**config.mk**
```make
export PLATFORM = ihp-sg13g2
export DESIGN_NAME = bits2bytes_stream
export DESIGN_NICKNAME = d
export VERILOG_FILES = /design/src/rtl/bits2bytes_stream.sv
export SDC_FILE = /design/constraint.sdc
export NUM_CORES = 1
export LEC_CHECK = 0
export CAP_MARGIN = 5
export CELL_PAD_IN_SITES_DETAIL_PLACEMENT = 0
export CELL_PAD_IN_SITES_GLOBAL_PLACEMENT = 1
export CORE_MARGIN = 24
export CORE_UTILIZATION = 30
export DETAILED_ROUTE_END_ITERATION = 12
export DONT_BUFFER_PORTS = 1
export PLACE_DENSITY = 0.56
export RECOVER_POWER = 100
export REMOVE_ABC_BUFFERS = 1
export SYNTH_ARGS = -nofsm -noshare
export SYNTH_HDL_FRONTEND = slang
export SYNTH_SLANG_ARGS = --single-unit
```
**constraint.sdc**
```tcl
create_clock -name clk_i -period 3.6 [get_ports clk_i]
set_input_delay 0.36 -clock clk_i [delete_from_list [all_inputs] [get_ports clk_i]]
set_output_delay 0.36 -clock clk_i [all_outputs]
set_load 0.05 [all_outputs]
```
**src/rtl/bits2bytes_stream.sv**
```systemverilog
// Streaming bit packer: IN_W-bit words in, LSB-first byte stream out.
// An in_last_i word arms a flush that drains the remaining bits, zero-padding the last byte.
module bits2bytes_stream #(
  parameter int IN_W = 12
) (
  input  logic            clk_i,
  input  logic            rst_ni,
  input  logic            in_valid_i,
  output logic            in_ready_o,
  input  logic [IN_W-1:0] in_data_i,
  input  logic            in_last_i,
  output logic            out_valid_o,
  input  logic            out_ready_i,
  output logic [7:0]      out_data_o,
  output logic            out_last_o
);

  localparam int ACC_W = IN_W + 15;
  localparam int CNT_W = $clog2(ACC_W + 1);
  localparam logic [CNT_W-1:0] C0  = '0;
  localparam logic [CNT_W-1:0] C8  = CNT_W'(8);
  localparam logic [CNT_W-1:0] C15 = CNT_W'(15);
  localparam logic [CNT_W-1:0] CIN = CNT_W'(IN_W);

  logic [ACC_W-1:0] acc_q, acc_d, base;
  logic [CNT_W-1:0] cnt_q, cnt_d, n;
  logic             flush_q, flush_d;
  logic             in_fire, out_fire;

  // Ready is register-only so upstream never sees a combinational path from out_ready_i.
  assign in_ready_o  = !flush_q && (cnt_q <= C15);
  assign out_valid_o = (cnt_q >= C8) || (flush_q && (cnt_q != C0));
  assign out_last_o  = flush_q && (cnt_q <= C8) && (cnt_q != C0);
  assign out_data_o  = acc_q[7:0];

  assign in_fire  = in_valid_i && in_ready_o;
  assign out_fire = out_valid_o && out_ready_i;

  always_comb begin
    base    = out_fire ? (acc_q >> 8) : acc_q;
    n       = cnt_q;
    if (out_fire) n = (cnt_q > C8) ? (cnt_q - C8) : C0;
    acc_d   = base;
    cnt_d   = n;
    flush_d = flush_q;
    // New bits land just above the surviving ones; bits >= cnt stay zero, which pads the tail.
    if (in_fire) begin
      acc_d   = base | (ACC_W'(in_data_i) << n);
      cnt_d   = n + CIN;
      flush_d = flush_q | in_last_i;
    end
    if (out_fire && out_last_o) begin
      acc_d   = '0;
      cnt_d   = C0;
      flush_d = 1'b0;
    end
  end

  always_ff @(posedge clk_i or negedge rst_ni) begin
    if (!rst_ni) begin
      acc_q   <= '0;
      cnt_q   <= '0;
      flush_q <= 1'b0;
    end else begin
      acc_q   <= acc_d;
      cnt_q   <= cnt_d;
      flush_q <= flush_d;
    end
  end

endmodule
```
# Yosys cells after proc, flatten, opt, wreduce, memory -nomap -nowiden
# Index checks and enable logic that the tools add are counted.
[classes] add_sub_neg=2 magnitude_cmp=4 shift=1 n_mux=9 n_bitwise=2 n_reduce_logical=11
[ops] operator="$mux 27" count=3
[ops] operator="$or 27x27->27" count=1
[ops] operator="$shl 12x5->27" count=1
[ops] operator="$mux 5" count=4
[ops] operator="$le 5x4->1 const B" count=2
[ops] operator="$logic_and 1x1->1" count=7
[ops] operator="$add 5x4->5 const B" count=1
[ops] operator="$ge 5x4->1 const B" count=1
[ops] operator="$gt 5x4->1 const B" count=1
[ops] operator="$reduce_bool 5->1" count=1
[ops] operator="$sub 5x4->5 const B" count=1
[ops] operator="$mux 1" count=2
[ops] operator="$reduce_bool 2->1" count=1
[ops] operator="$logic_not 1->1" count=1
[ops] operator="$logic_or 1x1->1" count=1
[ops] operator="$or 1x1->1" count=1
[totals] reg_bits=33 inputBits=17 output_inout_bits=11

# Depth between registers and ports, before layout
# Gate-level depths: netlist (run 1).
[logic_depth] depth_word=9 mapped_depth=9 ltp_nobuf=6

# Least setup slack after synthesis (run 1)
# Ideal clock, no wire load.
[synth_path] kind="register to register" start="reg cnt_q[4]" end="reg acc_q[17]" arrival_time_ns=1.361 t_required_ns=3.475 setup_slack_ns=2.115 stages_incl_launch_ff=9 path_buffers=2 synth_period_minus_slack_ns=1.485 path_cell_list="dfrbpq_1 buf_2 nor2_1 nand3_1 buf_2 nor2_1 a221oi_1 o21ai_1 nor2b_1"
[synth_rtl] element="start: declaration" line_no="26" source="logic [CNT_W-1:0] cnt_q, cnt_d, n;"
[synth_rtl] element="start signal: assignment" line_no="66" source="cnt_q <= cnt_d;"
[synth_rtl] element="$le 5x4->1" line_no="31" source="assign in_ready_o = !flush_q && (cnt_q <= C15);"
[synth_rtl] element="$logic_and 1x1->1" line_no="31"
[synth_rtl] element="net in_ready_o" line_no="9" source="output logic in_ready_o,"
[synth_rtl] element="$logic_and 1x1->1" line_no="36" source="assign in_fire = in_valid_i && in_ready_o;"
[synth_rtl] element="$mux 27" line_no="47" source="if (in_fire) begin"
[synth_rtl] element="$mux 27" line_no="52" source="if (out_fire && out_last_o) begin"
[synth_rtl] element="net acc_d[17]" line_no="25" source="logic [ACC_W-1:0] acc_q, acc_d, base;"
[synth_rtl] element="end signal: assignment" line_no="61" source="acc_q <= '0;"
[synth_rtl] element="end signal: assignment" line_no="65" source="acc_q <= acc_d;"
[synth_rtl] element="end: declaration" line_no="25"
# The timed path passes the listed nets, and every way through them passes these cells.
# A chain may end at the register's enable or synchronous reset.

# Worst setup path after layout (run 1)
[layout_path] start="reg flush_q" end="reg acc_q[12]"
[layout_rtl] element="start: declaration" line_no="27" source="logic flush_q, flush_d;"
[layout_rtl] element="start signal: assignment" line_no="67" source="flush_q <= flush_d;"
[layout_rtl] element="$logic_not 1->1" line_no="31"
[layout_rtl] element="$logic_and 1x1->1" line_no="31"
[layout_rtl] element="net in_ready_o" line_no="9"
[layout_rtl] element="$logic_and 1x1->1" line_no="36"
[layout_rtl] element="$mux 27" line_no="47"
[layout_rtl] element="$mux 27" line_no="52"
[layout_rtl] element="net acc_d[12]" line_no="25"
# The timed path passes the listed nets, and every way through them passes these cells.

==> results by stage, run 1 <==
Yosys:
- In this run the mean area of a mapped cell was 14.1 um^2.
- The total number of yosys warnings is 1.
- Summing every instance area after synthesis gives approximately 4300 um^2.
- For this run, the register share of the synthesized area comes to 0.377.
- The number of different library cells in the post-synthesis netlist is 30.
- Synthesis produced 304 cells.
- Counting flops and latches in the post-synthesis netlist gives 33.

Critical path:
- The startpoint of the lowest-slack register-to-register path is flush_q$_DFFE_PN0P_.
- By startpoint and endpoint, the worst setup path is classified as reg2reg.
- The cell family contributing the most delay on the critical path is simple AND/OR/NAND/NOR gates.
- The cell with the most instances on the worst path is sg13g2_nor2_1.
- Measured in cells, the most critical reg-to-reg path has a length of 6.
- The worst register-to-register path ends at acc_q[12]$_DFF_PN0_.
- The library cell contributing the largest single delay on the critical path is sg13g2_nor2_1.
- For the worst setup path, the data required time is around 3.7 ns.
- The register-to-register path setup slack is roughly 1.6 ns.
- The largest single stage delay on the critical path is between 0.4 and 0.5 ns.
- The arrival time reported for the critical path endpoint is 2.06 ns.
- The number of buffers and inverters on the critical path is 1.
- The worst setup path is launched from a register.
- The kind of end point of the critical path is a register.
- Of all nets on the critical path, the largest fanout is 8.
- The signal on the critical path passes through nor2_1 -> nand3_1 -> buf_1 -> nor2_1 -> a221oi_1 -> o21ai_1.

Worst hold path:
- The tightest min-delay check is of the in2async type.

Die:
- The floorplan step defined a die boundary enclosing 28100 um^2.
- The initialized floorplan defines 30 standard-cell rows.
- The number of tapcells is 0.
- The die height is around 170 um.
- The effective utilization at floorplan is 0.316.
- 28 I/O pins were placed.
- The total area inside the core boundary comes to ~14000 um^2.
- The die is 168 um wide.

Detailed routing:
- The detailed-route DRC error count is 0.
- The remaining antenna violation count is 0.
- The initial DRC count is roughly 230.
- The routed design uses around 5000 um of Metal3 wire.
- The wire length on Metal4 is about 320 um.
- The vias after detailed routing is 2289.
- The wire length reported by the detailed router is 10700 um.
- The first TritonRoute pass finished after 4 iterations.
- Dividing the detail-routed wire length by the instance count gives approximately 34 um.
- The wire length the detailed router placed on Metal2 is about 5400 um.
- In the routed layout, each cell is associated on average with a via count of about 7.2.

Cells and area:
- Registers take between 1500 and 2000 um^2.
- Compared with the post-synthesis result, the final layout area differs by 1.48%.
- The count of filler cells inserted in the layout is around 950.
- 0 antenna diodes ended up in the layout.
- The utilization of the core after routing is 0.321.
- In the final layout, the share of cells above drive strength 1 is 0.0410.
- The multi-input combinational cell area is 2290 um^2.
- The layout net count is 329.

Clock network:
- TritonCTS built the clock tree.
- Clock-pin slew was measured on the worst setup and hold paths at 0.05 ns.
- The number of clock sinks seen by CTS is 33.
- The later-pin clock latency in the skew report is roughly 0.24 ns.
- Hold repair after CTS inserted 0 buffers.
- The H-tree was split into 3 levels.
- The number of setup buffers added after CTS is 0.
- CTS placed an instance of sg13g2_buf_4 at the clock tree root.
- In this run, CTS created clock tree buffers numbering 9.
- The worst-case clock buffer depth is 2.
- The number of gates resized after CTS was 0.

STA:
- The aggregate negative setup slack is 0 ns.
- The count of endpoints failing hold in the final timing report is 0.
- The achievable frequency is approximately 510 MHz.
- The final critical delay including setup and external delays is 1.95 ns.
- In the finished design, the share of the clock period the worst path needs comes to 0.543.
- Setup repair after global routing left no endpoint under its margin.
- The number of max-fanout violations in the final report was 0.
- The final-report setup violation count is 0.
- The clock arrives with roughly 0.0091 ns of skew.
- The relative slew slack is 0.726.
- The number of pins with negative max-slew slack in the final report is 0.
- For the pin with the worst max-slew slack, the measured transition is roughly 0.7 ns.

Global routing:
- The aggregate global routing overflow is 0.
- The number of global-route vias before repair is about 2400.
- The first-pass GRT wire length is approximately 17000 um.
- The number of antenna violations at the first check in global routing is 0.
- The largest net degree at the start of global routing is 34.
- Across every metal layer, demand over resource in global routing totals 0.0533.

Placed design:
- The congestion estimate from routability-driven global placement came to just under 0.5.
- The wire-length estimate of the detail-placed layout is about 8200 um.
- The count of buffers added on input and output ports is 0.

Power and ir drop:
- The reported leakage power is roughly 580 nW.
- The total power is approximately 0.0014 W.
- The worst IR drop on VDD is around 4.2 mV.
- The ratio of total power to cell area is between 300 and 400 nW/um^2.

Outcome:
- The flow ran to the end, and the final reports show no timing, DRC or antenna violations.

Flow run:
- The number of violations of the max-capacitance limit is 0.
[worst max-delay path by stage]
stage	from	end	slack (ns)	cells past startpoint
2_1_floorplan	cnt_q[0]$_DFF_PN0_	acc_q[13]$_DFF_PN0_	1.75	5
3_3_place_gp	flush_q$_DFFE_PN0P_	acc_q[12]$_DFF_PN0_	1.60	6
3_5_place_dp	flush_q$_DFFE_PN0P_	acc_q[12]$_DFF_PN0_	1.64	6
4_1_cts	flush_q$_DFFE_PN0P_	acc_q[12]$_DFF_PN0_	1.61	6
5_1_grt	flush_q$_DFFE_PN0P_	acc_q[12]$_DFF_PN0_	1.43	6
6_report	flush_q$_DFFE_PN0P_	acc_q[12]$_DFF_PN0_	1.65	6
[kinds of logic (layout without fill, tap and decap cells)]
kind of cell,after synthesis,count (layout),synth area share
buffers and inverters,44,57,0.0850
xor gates and xnor gates,1,1,0.00338
muxes,6,6,0.0254
DFF,33,33,0.377
AOI/OAI and AO/OA,97,97,0.255
and+or+nand+nor,123,123,0.254
[through the flow]
stage               area, um^2  cells  hold slack, ns  worst slack, ns
CTS                       4370    317           0.245             1.61
finish                    4350    317           0.229             1.65
global route              4350    317           0.219             1.43
floorplan                 4000    273           0.263             1.75
detailed placement        4200    301           0.282             1.64
global placement          4200    301           0.274             1.60
[metal layers]
metal,vias to the layer above,global-route usage,share of wire
Metal1,1135,-,-
Metal4,0,0.00190,0.030
Metal5,-,0,0
Metal2,1108,0.126,0.51
Metal3,46,0.0892,0.46
[report_power, final]
group / switching (W) / internal, W
Sequential: 0.0000957 / 0.000640
Clock: 0.000101 / 0.0000974
Combinational: 0.000299 / 0.000159
[cells in the final DEF, fill, tap and decap left out]
cell / instances
sg13g2_nor2_2: 1
sg13g2_inv_1: 19
sg13g2_nor2b_1: 17
sg13g2_nand2b_1: 13
sg13g2_nand3b_1: 4
sg13g2_buf_4: 9
sg13g2_o21ai_1: 27
sg13g2_nand2_1: 19
sg13g2_nand3_1: 4
sg13g2_inv_2: 1
sg13g2_or4_1: 1
sg13g2_a21o_1: 4
sg13g2_and2_1: 15
sg13g2_nor3_1: 9
sg13g2_buf_1: 28
sg13g2_nand2b_2: 1
sg13g2_mux2_1: 6
sg13g2_dfrbpq_1: 33
sg13g2_or2_1: 8
sg13g2_a21oi_2: 1
sg13g2_a221oi_1: 30
sg13g2_nor2_1: 25
sg13g2_a22oi_1: 15
sg13g2_a21oi_1: 20
sg13g2_xor2_1: 1
sg13g2_and3_1: 2
sg13g2_nand4_1: 4
[Yosys cell counts, drive strengths merged]
master  count  area share
nand2      19       0.033
nand4       4       0.010
or2         8       0.017
or4         1      0.0034
inv        13       0.017
and2       15       0.032
nand2b     14       0.031
a22oi      15       0.038
nor2b      17       0.036
nand3b      4       0.012
buf        31       0.068
o21ai      27       0.057
mux2        6       0.025
nor3        9       0.019
nor2       26       0.047
a21oi      21       0.047
nand3       4      0.0085
a221oi     30        0.10
a21o        4       0.012
xor2        1      0.0034
and3        2      0.0059
dfrbpq     33        0.38
[final cells by class]
class | count | area share
clock buffers | 9 | 0.0300
multi-input cells | 227 | 0.526
inverters | 13 | 0.0167
repair buffers | 28 | 0.0467
clock inverters | 7 | 0.00875
flip-flops and latches | 33 | 0.371
[state kept, by name, indices dropped and copies added (netlist names)]
signal	flops
acc_q	27
cnt_q	5
flush_q	1
(Power assumes the default switching activity.)
==> run 2, diff against run 1 <==
clock period = 1.9 ns   (was 3.6 ns; I/O delays follow)
==> results by stage, run 2 (synthesized netlist as in run 1, its figures left out) <==
Outcome:
- The flow ran to the end, and the final reports show no timing, DRC or antenna violations.

Flow run:
- The number of violations of the max-capacitance limit is 0 (unchanged).

Cells and area:
- The fraction of layout instances using a drive strength above 1 is 0.0433 (+0.00233).
- The layout net count is 335 (+1.8%).
- The non-filler instance count after layout came to 323 (+1.9%).
- The largest registers in the layout are acc_q (27), cnt_q (5), flush_q (1).
- The count of filler cells inserted in the layout is 938 (-1.2%).
- The library cells used most frequently in the layout, excluding fill and tap cells, are 34 x sg13g2_buf_1, 33 x sg13g2_dfrbpq_1, 30 x sg13g2_a221oi_1, 27 x sg13g2_o21ai_1, 24 x sg13g2_nor2_1.
- The register with the most flip-flops is acc_q.
- The signed area change from the synthesized netlist to the final layout is 2.62%.
- The utilization of the core after routing is 0.325 (+0.00361).
- The number of flip-flops under the largest register name is 27 (unchanged).
- The leading cell type in the layout, fill and taps excluded is sg13g2_buf_1.
- The number of antenna diodes came to 0 (unchanged).

Die:
- The floorplan die width is 168 um (unchanged).
- The die height is 168 um (unchanged).
- The number of tapcells is 0 (unchanged).
- The placement row count is 30 (unchanged).
- The full die area is 28100 um^2 (unchanged).
- The I/O pin count is 28 (unchanged).
- The core region area came to 13600 um^2 (unchanged).
- The effective utilization at floorplan came to 0.316 (unchanged).

Detailed routing:
- The wire length on Metal4 is 306 um (-3.5%).
- The remaining antenna violation count was 0 (unchanged).
- The vias after detailed routing is 2334 (+2.0%).
- The initial DRC count came to 181 (-21%).
- The detailed-route wire length per cell is 32.9 um (-2.9%).
- The wire length reported by the detailed router is 10600 um (-1.0%).
- The total length of routed Metal3 wires is 4880 um (-2.1%).
- The number of detailed-routing iterations run before antenna repair is 6 (+2).
- The detailed-route DRC error count is 0 (unchanged).
- The wire length the detailed router placed on Metal2 was 5440 um (about the same).
- The vias per cell is 7.23 (about the same).

Power and ir drop:
- The worst IR drop on VDD was 5.08 mV (+22%).
- The share of power burned in combinational logic is 0.336 (+0.007).
- The ratio of total power to cell area is 608 nW/um^2 (+90%).
- The reported leakage power was 579 nW (-0.34%).
- The net switching fraction of the power is 0.357 (+0.000997).
- The share of power burned in registers came to 0.521 (-0.007).
- The net switching power was 0.000955 W (+93%).
- The internal power summed over all cells is 0.00172 W (+92%).
- The clock group share of total power is 0.142 (about the same).

Placed design:
- The final HPWL from detailed placement is 8070 um (-1.6%).
- The placed cell count is 307 (+2.0%).
- The last weighted congestion value of the routability-driven placer came to 0.484 (about the same).
- The total of buffers placed on input and output ports is 0 (unchanged).
- The minimum setup slack after placement came to 0.383 ns (-1.26 ns).

STA:
- Setup repair after global routing left no endpoint under its margin.
- The final-report setup violation count is 0 (unchanged).
- The relative slew slack was 0.782 (+0.0562).
- The count of endpoints failing hold in the final timing report came to 0 (unchanged).
- The slew at the pin closest to its max-slew limit came to 0.546 ns (-0.141 ns).
- The number of pins with negative max-slew slack in the final report is 0 (unchanged).
- The aggregate negative setup slack is 0 ns (unchanged).
- The final clock period utilization by the worst path is 0.869 (+0.326).
- The achievable frequency is 606 MHz (+18%).
- The maximum clock skew at final layout was 0.0135 ns (+0.00439 ns).
- The number of max-fanout violations in the final report was 0 (unchanged).
- The final critical delay including setup and external delays is 1.65 ns (-0.303 ns).
- The minimum setup slack in the final design is 0.248 ns (-1.40 ns).

Critical path:
- The peak fanout along the critical path is 8 (unchanged).
- The worst endpoint required time was 2.00 ns (-1.70 ns).
- The start-to-end type of the worst setup path is reg2reg.
- The kind of end point of the critical path is a register.
- The number of cells on the worst reg-to-reg path came to 9 (+3).
- The worst setup path is launched from a register.
- The worst register-to-register path ends at acc_q[15]$_DFF_PN0_.
- The arrival time reported for the critical path endpoint came to 1.75 ns (-0.31 ns).
- The startpoint of the lowest-slack register-to-register path is cnt_q[0]$_DFF_PN0_.
- The register-to-register path setup slack is 0.25 ns (-1.40 ns).

Clock network:
- TritonCTS built the clock tree.
- The number of CTS-inserted buffers is 9 (unchanged).
- The hold buffer count at cts is 0 (unchanged).
- The tree is rooted in a sg13g2_buf_4.
- The clock edge transition at the registers on the reported setup and hold paths is 0.05 ns (about the same).
- The later-pin clock latency in the skew report is 0.23 ns (about the same).
- The worst-case clock buffer depth is 2 (unchanged).
- The number of buffers inserted by post-CTS setup repair is 0 (unchanged).
- The number of clock sinks seen by CTS is 33 (unchanged).
- The number of cells upsized or downsized after cts is 0 (unchanged).
- The maximum level of the CTS H-tree is 3 (unchanged).

Global routing:
- The global routing stage identified its most utilized layer as Metal2.
- The global routing usage on Metal2 is 0.129 (+0.00254).
- The fraction of Metal3 tracks used by global routing is 0.0858 (-0.00333).
- The number of antenna violations at the first check in global routing came to 0 (unchanged).
- The number of global-route vias before repair is 2368 (-0.71%).
- The aggregate global routing overflow is 0 (unchanged).
- The largest net degree at the start of global routing came to 34 (unchanged).
- The first-pass GRT wire length is 16700 um (-0.13%).
- The global-route track usage on Metal4 is 0.00111 (-0.000792).
- The total track usage is 0.0528 (-0.000557).

Worst hold path:
- The class of the tightest hold or removal check is in2async.
[run 2: through the flow]
| stage | instance area [um^2] | total power, W | hold WS [ns] |
|---|---|---|---|
| floorplan | 4000 | 0.00200 | 0.263 |
| global placement | 4250 | 0.00232 | 0.275 |
| CTS | 4420 | 0.00270 | 0.0753 |
| finish | 4400 | 0.00268 | 0.0547 |
| detailed placement | 4250 | 0.00232 | 0.277 |
| global route | 4400 | 0.00286 | 0.0487 |
[run 2: worst max path at each step]
| stage | start | endpoint | slack, ns | cells after the start |
|---|---|---|---|---|
| 2_1_floorplan | cnt_q[0]$_DFF_PN0_ | acc_q[13]$_DFF_PN0_ | 0.05 | 5 |
| 3_3_place_gp | cnt_q[4]$_DFF_PN0_ | acc_q[12]$_DFF_PN0_ | 0.36 | 6 |
| 3_5_place_dp | cnt_q[4]$_DFF_PN0_ | acc_q[12]$_DFF_PN0_ | 0.38 | 6 |
| 4_1_cts | cnt_q[4]$_DFF_PN0_ | acc_q[12]$_DFF_PN0_ | 0.36 | 6 |
| 5_1_grt | cnt_q[0]$_DFF_PN0_ | acc_q[15]$_DFF_PN0_ | 0.12 | 9 |
| 6_report | cnt_q[0]$_DFF_PN0_ | acc_q[15]$_DFF_PN0_ | 0.25 | 9 |
[run 2: critical path, stage by stage, from the launching register on]
cell             delay, ns
sg13g2_dfrbpq_1       0.26
sg13g2_buf_1          0.21
sg13g2_buf_1          0.19
sg13g2_nor2b_1        0.09
sg13g2_a21oi_1        0.07
sg13g2_nand2b_2       0.09
sg13g2_nand4_1        0.27
sg13g2_buf_1          0.15
sg13g2_a22oi_1        0.10
sg13g2_a21oi_1        0.08
[run 2: final cells by class]
cell class	instances	area, um^2	area share
Timing Repair Buffer	34	247	0.0561
Clock buffer	9	131	0.0297
Multi-Input combinational cell	227	2300	0.522
Clock inverter	7	38.1	0.00866
Inverter	13	70.8	0.0161
Sequential cell	33	1620	0.367
[run 2: per-layer routing]
metal	vias up	share of wire
Metal2	1129	0.51
Metal4	0	0.029
Metal5	-	0
Metal1	1145	-
Metal3	60	0.46
[run 2: power groups by stage]
| stage | Combinational, W | Sequential [W] | Clock [W] |
|---|---|---|---|
| global placement | 0.000911 | 0.00141 | 0 |
| global route | 0.00101 | 0.00142 | 0.000432 |
| detailed placement | 0.000902 | 0.00142 | 0 |
| floorplan | 0.000618 | 0.00138 | 0 |
| CTS | 0.000906 | 0.00140 | 0.000392 |
| finish | 0.000900 | 0.00140 | 0.000381 |
==> run 3, diff against run 2 <==
ABC_AREA = 1   (was unset)
PLACE_DENSITY = 0.58   (was 0.56)
==> results by stage, run 3 <==
Cells and area:
- The count of filler cells inserted in the layout is 908 (-3.2%).
- The register with the most flip-flops is acc_q.
- The multi-input combinational cell area came to 1950 um^2 (-15%).
- The sequential cell area in the final layout was 1620 um^2 (unchanged).
- The number of antenna diodes is 0 (unchanged).
- The layout net count is 347 (+3.6%).
- The signed area change from the synthesized netlist to the final layout is 3.62%.
- The non-filler instance count after layout is 335 (+3.7%).
- In the layout the commonest cells are 69 x sg13g2_nand2_1, 34 x sg13g2_inv_1, 33 x sg13g2_dfrbpq_1, 31 x sg13g2_a21oi_1.
- In the final layout, the registers with the most flip-flops are acc_q (27), cnt_q (5), flush_q (1).
- The number of flip-flops under the largest register name is 27 (unchanged).
- The fraction of layout instances using a drive strength above 1 was 0.0627 (+0.0193).
- The leading cell type in the layout, fill and taps excluded is sg13g2_nand2_1.
- The post-route standard cell area excluding fillers was 4100 um^2 (-6.8%).

Power and ir drop:
- The worst IR drop on VDD came to 15.4 mV (+200%).
- The reported leakage power was 529 nW (-8.6%).
- The ratio of total power to cell area is 664 nW/um^2 (+9.2%).

Detailed routing:
- The detailed-route DRC error count is 0 (unchanged).
- The vias per cell came to 6.02 (-17%).
- The vias after detailed routing is 2018 (-14%).
- The number of detailed-routing iterations run before antenna repair is 4 (-2).
- The remaining antenna violation count is 0 (unchanged).
- The wire length reported by the detailed router is 8810 um (-17%).
- The initial DRC count is 91 (-50%).
- The detailed-route wire length per cell was 26.3 um (-20%).

Die:
- The die height came to 163 um (-2.8%).
- The floorplan die width is 163 um (-2.8%).
- The effective utilization at floorplan is 0.315 (-0.00150).
- The core region area is 12600 um^2 (-7.2%).
- The full die area is 26500 um^2 (-5.5%).
- The placement row count is 29 (-3.3%).
- The number of tapcells is 0 (unchanged).
- The I/O pin count was 28 (unchanged).

Critical path:
- Traced cell by cell, the critical path runs through nor2_2 -> nand3_1 -> nand2_2 -> nand2_2 -> nand3_1 -> nand2_1 -> inv_4 -> buf_1 -> nand3_1 -> nand3_1 -> nand3_1 -> nand2_1 -> nand2_2 -> nand2_2 -> nand2_1 -> nand2_2.
- The number of cells on the worst reg-to-reg path was 16 (+7).
- The kind of end point of the critical path is a register.
- The sort of element at the start of the critical path is a register.
- The slowest stage of the critical path is the sg13g2_dfrbpq_1 cell.
- The register-to-register path setup slack is 0.22 ns (-0.03 ns).
- The worst endpoint required time is 2.02 ns (+0.02 ns).
- The maximum single-stage delay on the critical path is 0.23 ns (-0.04 ns).
- The arrival time reported for the critical path endpoint is 1.80 ns (+0.05 ns).
- The peak fanout along the critical path is 6 (-2).
- The start-to-end type of the worst setup path is reg2reg.

Global routing:
- The number of antenna violations at the first check in global routing is 0 (unchanged).
- The number of global-route vias before repair is 2207 (-6.8%).
- The aggregate global routing overflow is 0 (unchanged).
- The first-pass GRT wire length was 13900 um (-17%).
- The total track usage is 0.0473 (-0.00546).
- The largest net degree at the start of global routing came to 34 (unchanged).

Clock network:
- The clock edge transition at the registers on the reported setup and hold paths came to 0.05 ns (about the same).
- The later-pin clock latency in the skew report is 0.23 ns (about the same).
- The worst-case clock buffer depth came to 2 (unchanged).
- The number of clock sinks seen by CTS is 33 (unchanged).
- The number of buffers inserted by post-CTS setup repair was 0 (unchanged).
- The cell at the root of the clock tree is sg13g2_buf_4.
- The CTS tree is built.
- The maximum level of the CTS H-tree is 3 (unchanged).
- The number of CTS-inserted buffers came to 9 (unchanged).
- The number of cells upsized or downsized after cts was 0 (unchanged).
- The hold buffer count at cts is 0 (unchanged).

Yosys:
- The number of different library cells in the post-synthesis netlist is 21 (-30%).
- Ranked by instance count, the synthesized netlist is headed by 66 x sg13g2_nand2_1, 33 x sg13g2_dfrbpq_1, 31 x sg13g2_a21oi_1.
- The average cell area after synthesis is 12.6 um^2 (-11%).
- The total number of yosys warnings came to 1 (unchanged).
- The most used flip-flop cell after synthesis is sg13g2_dfrbpq_1.
- The most instantiated library cell after synthesis is sg13g2_nand2_1.
- The proportion of synthesized chip area in sequential cells was 0.408 (+0.0312).
- The share of Yosys cell area claimed by the top area cell type is 0.408 (+0.0312).
- The cell accounting for the most synthesized area is sg13g2_dfrbpq_1.
- The number of register bits inferred by synthesis is 33 (unchanged).
- The netlist area before placement is 3960 um^2 (-7.7%).
- Yosys attributes the largest share of cell area to sg13g2_dfrbpq_1 41%, sg13g2_nand2_1 12%, sg13g2_a21oi_1 7.1%, sg13g2_nand3_1 6.9%, sg13g2_o21ai_1 6.9%.
- The synthesized instance count was 315 (+3.6%).

Worst hold path:
- The class of the tightest hold or removal check is in2async.

STA:
- The slew at the pin closest to its max-slew limit is 0.451 ns (-0.0952 ns).
- The number of max-fanout violations in the final report is 0 (unchanged).
- The relative slew slack is 0.820 (+0.0380).
- The final clock period utilization by the worst path is 0.885 (+0.0162).
- The maximum clock skew at final layout came to 0.00782 ns (-0.00565 ns).
- The count of endpoints failing hold in the final timing report is 0 (unchanged).
- The aggregate negative setup slack came to 0 ns (unchanged).
- The achievable frequency is 594 MHz (-1.8%).
- The final-report setup violation count is 0 (unchanged).
- The number of pins with negative max-slew slack in the final report was 0 (unchanged).
- Setup repair after global routing left no endpoint under its margin.
- The final critical delay including setup and external delays is 1.68 ns (+0.0309 ns).

Placed design:
- The last weighted congestion value of the routability-driven placer is 0.489 (+0.91%).
- The total of buffers placed on input and output ports was 0 (unchanged).
- The final HPWL from detailed placement came to 7020 um (-13%).
- The placed cell count is 319 (+3.9%).
- The total placed instance area is 3950 um^2 (-7.1%).

Flow run:
- The number of violations of the max-capacitance limit came to 0 (unchanged).

Outcome:
- The run finished with clean final reports.
-- run 3: logic make-up (layout without fill, tap and decap cells) --
kind of cell,Yosys count,after routing,synth area share
and+or+nand+nor,163,163,0.337
xor gates and xnor gates,1,1,0.00366
AOI/OAI and AO/OA,65,65,0.154
buffers and inverters,53,73,0.0967
DFF,33,33,0.408
-- run 3: worst paths after layout --
check,to,start
min in group clk_i,flush_q$_DFFE_PN0P_,in_last_i
min,cnt_q[4]$_DFF_PN0_,rst_ni
max reg2reg,acc_q[25]$_DFF_PN0_,cnt_q[0]$_DFF_PN0_
max,acc_q[25]$_DFF_PN0_,cnt_q[0]$_DFF_PN0_
min reg2reg,acc_q[23]$_DFF_PN0_,acc_q[23]$_DFF_PN0_
max in group asynchronous,acc_q[22]$_DFF_PN0_,rst_ni
-- run 3: final cells by class --
| type | instances | share of cell area |
|---|---|---|
| Clock inverter | 7 | 0.00928 |
| Multi-Input combinational cell | 229 | 0.475 |
| Clock buffer | 9 | 0.0318 |
| Inverter | 30 | 0.0420 |
| Sequential cell | 33 | 0.394 |
| Timing Repair Buffer | 27 | 0.0477 |
-- run 3: routing by layer --
layer,global-route usage,wire [um],up-vias
Metal5,0,20,-
Metal4,0.000685,70,4
Metal3,0.0813,4290,20
Metal2,0.110,4430,915
Metal1,-,-,1079
-- run 3: critical path: cells and delay by family, from the launching register on --
kind,cells,cell delay [ns]
buffers and inverters,2,0.19
and+or+nand+nor,14,1.15
DFF,1,0.23
-- run 3: through the flow --
step	hold WS (ns)	setup slack (ns)	util	power (W)
2_1_floorplan	0.269	0.0964	-	0.00210
3_3_place_gp	0.282	0.219	0.314	0.00238
3_5_place_dp	0.286	0.207	0.314	0.00238
4_1_cts	0.0577	0.200	0.327	0.00276
5_1_grt	0.0457	0.0235	0.326	0.00292
6_report	0.0529	0.218	0.326	0.00273
-- run 3: power by group --
group / internal, W / switching [W] / total [W]
Sequential: 0.00127 / 0.000202 / 0.00147
Combinational: 0.000295 / 0.000588 / 0.000882
Clock: 0.000185 / 0.000190 / 0.000376
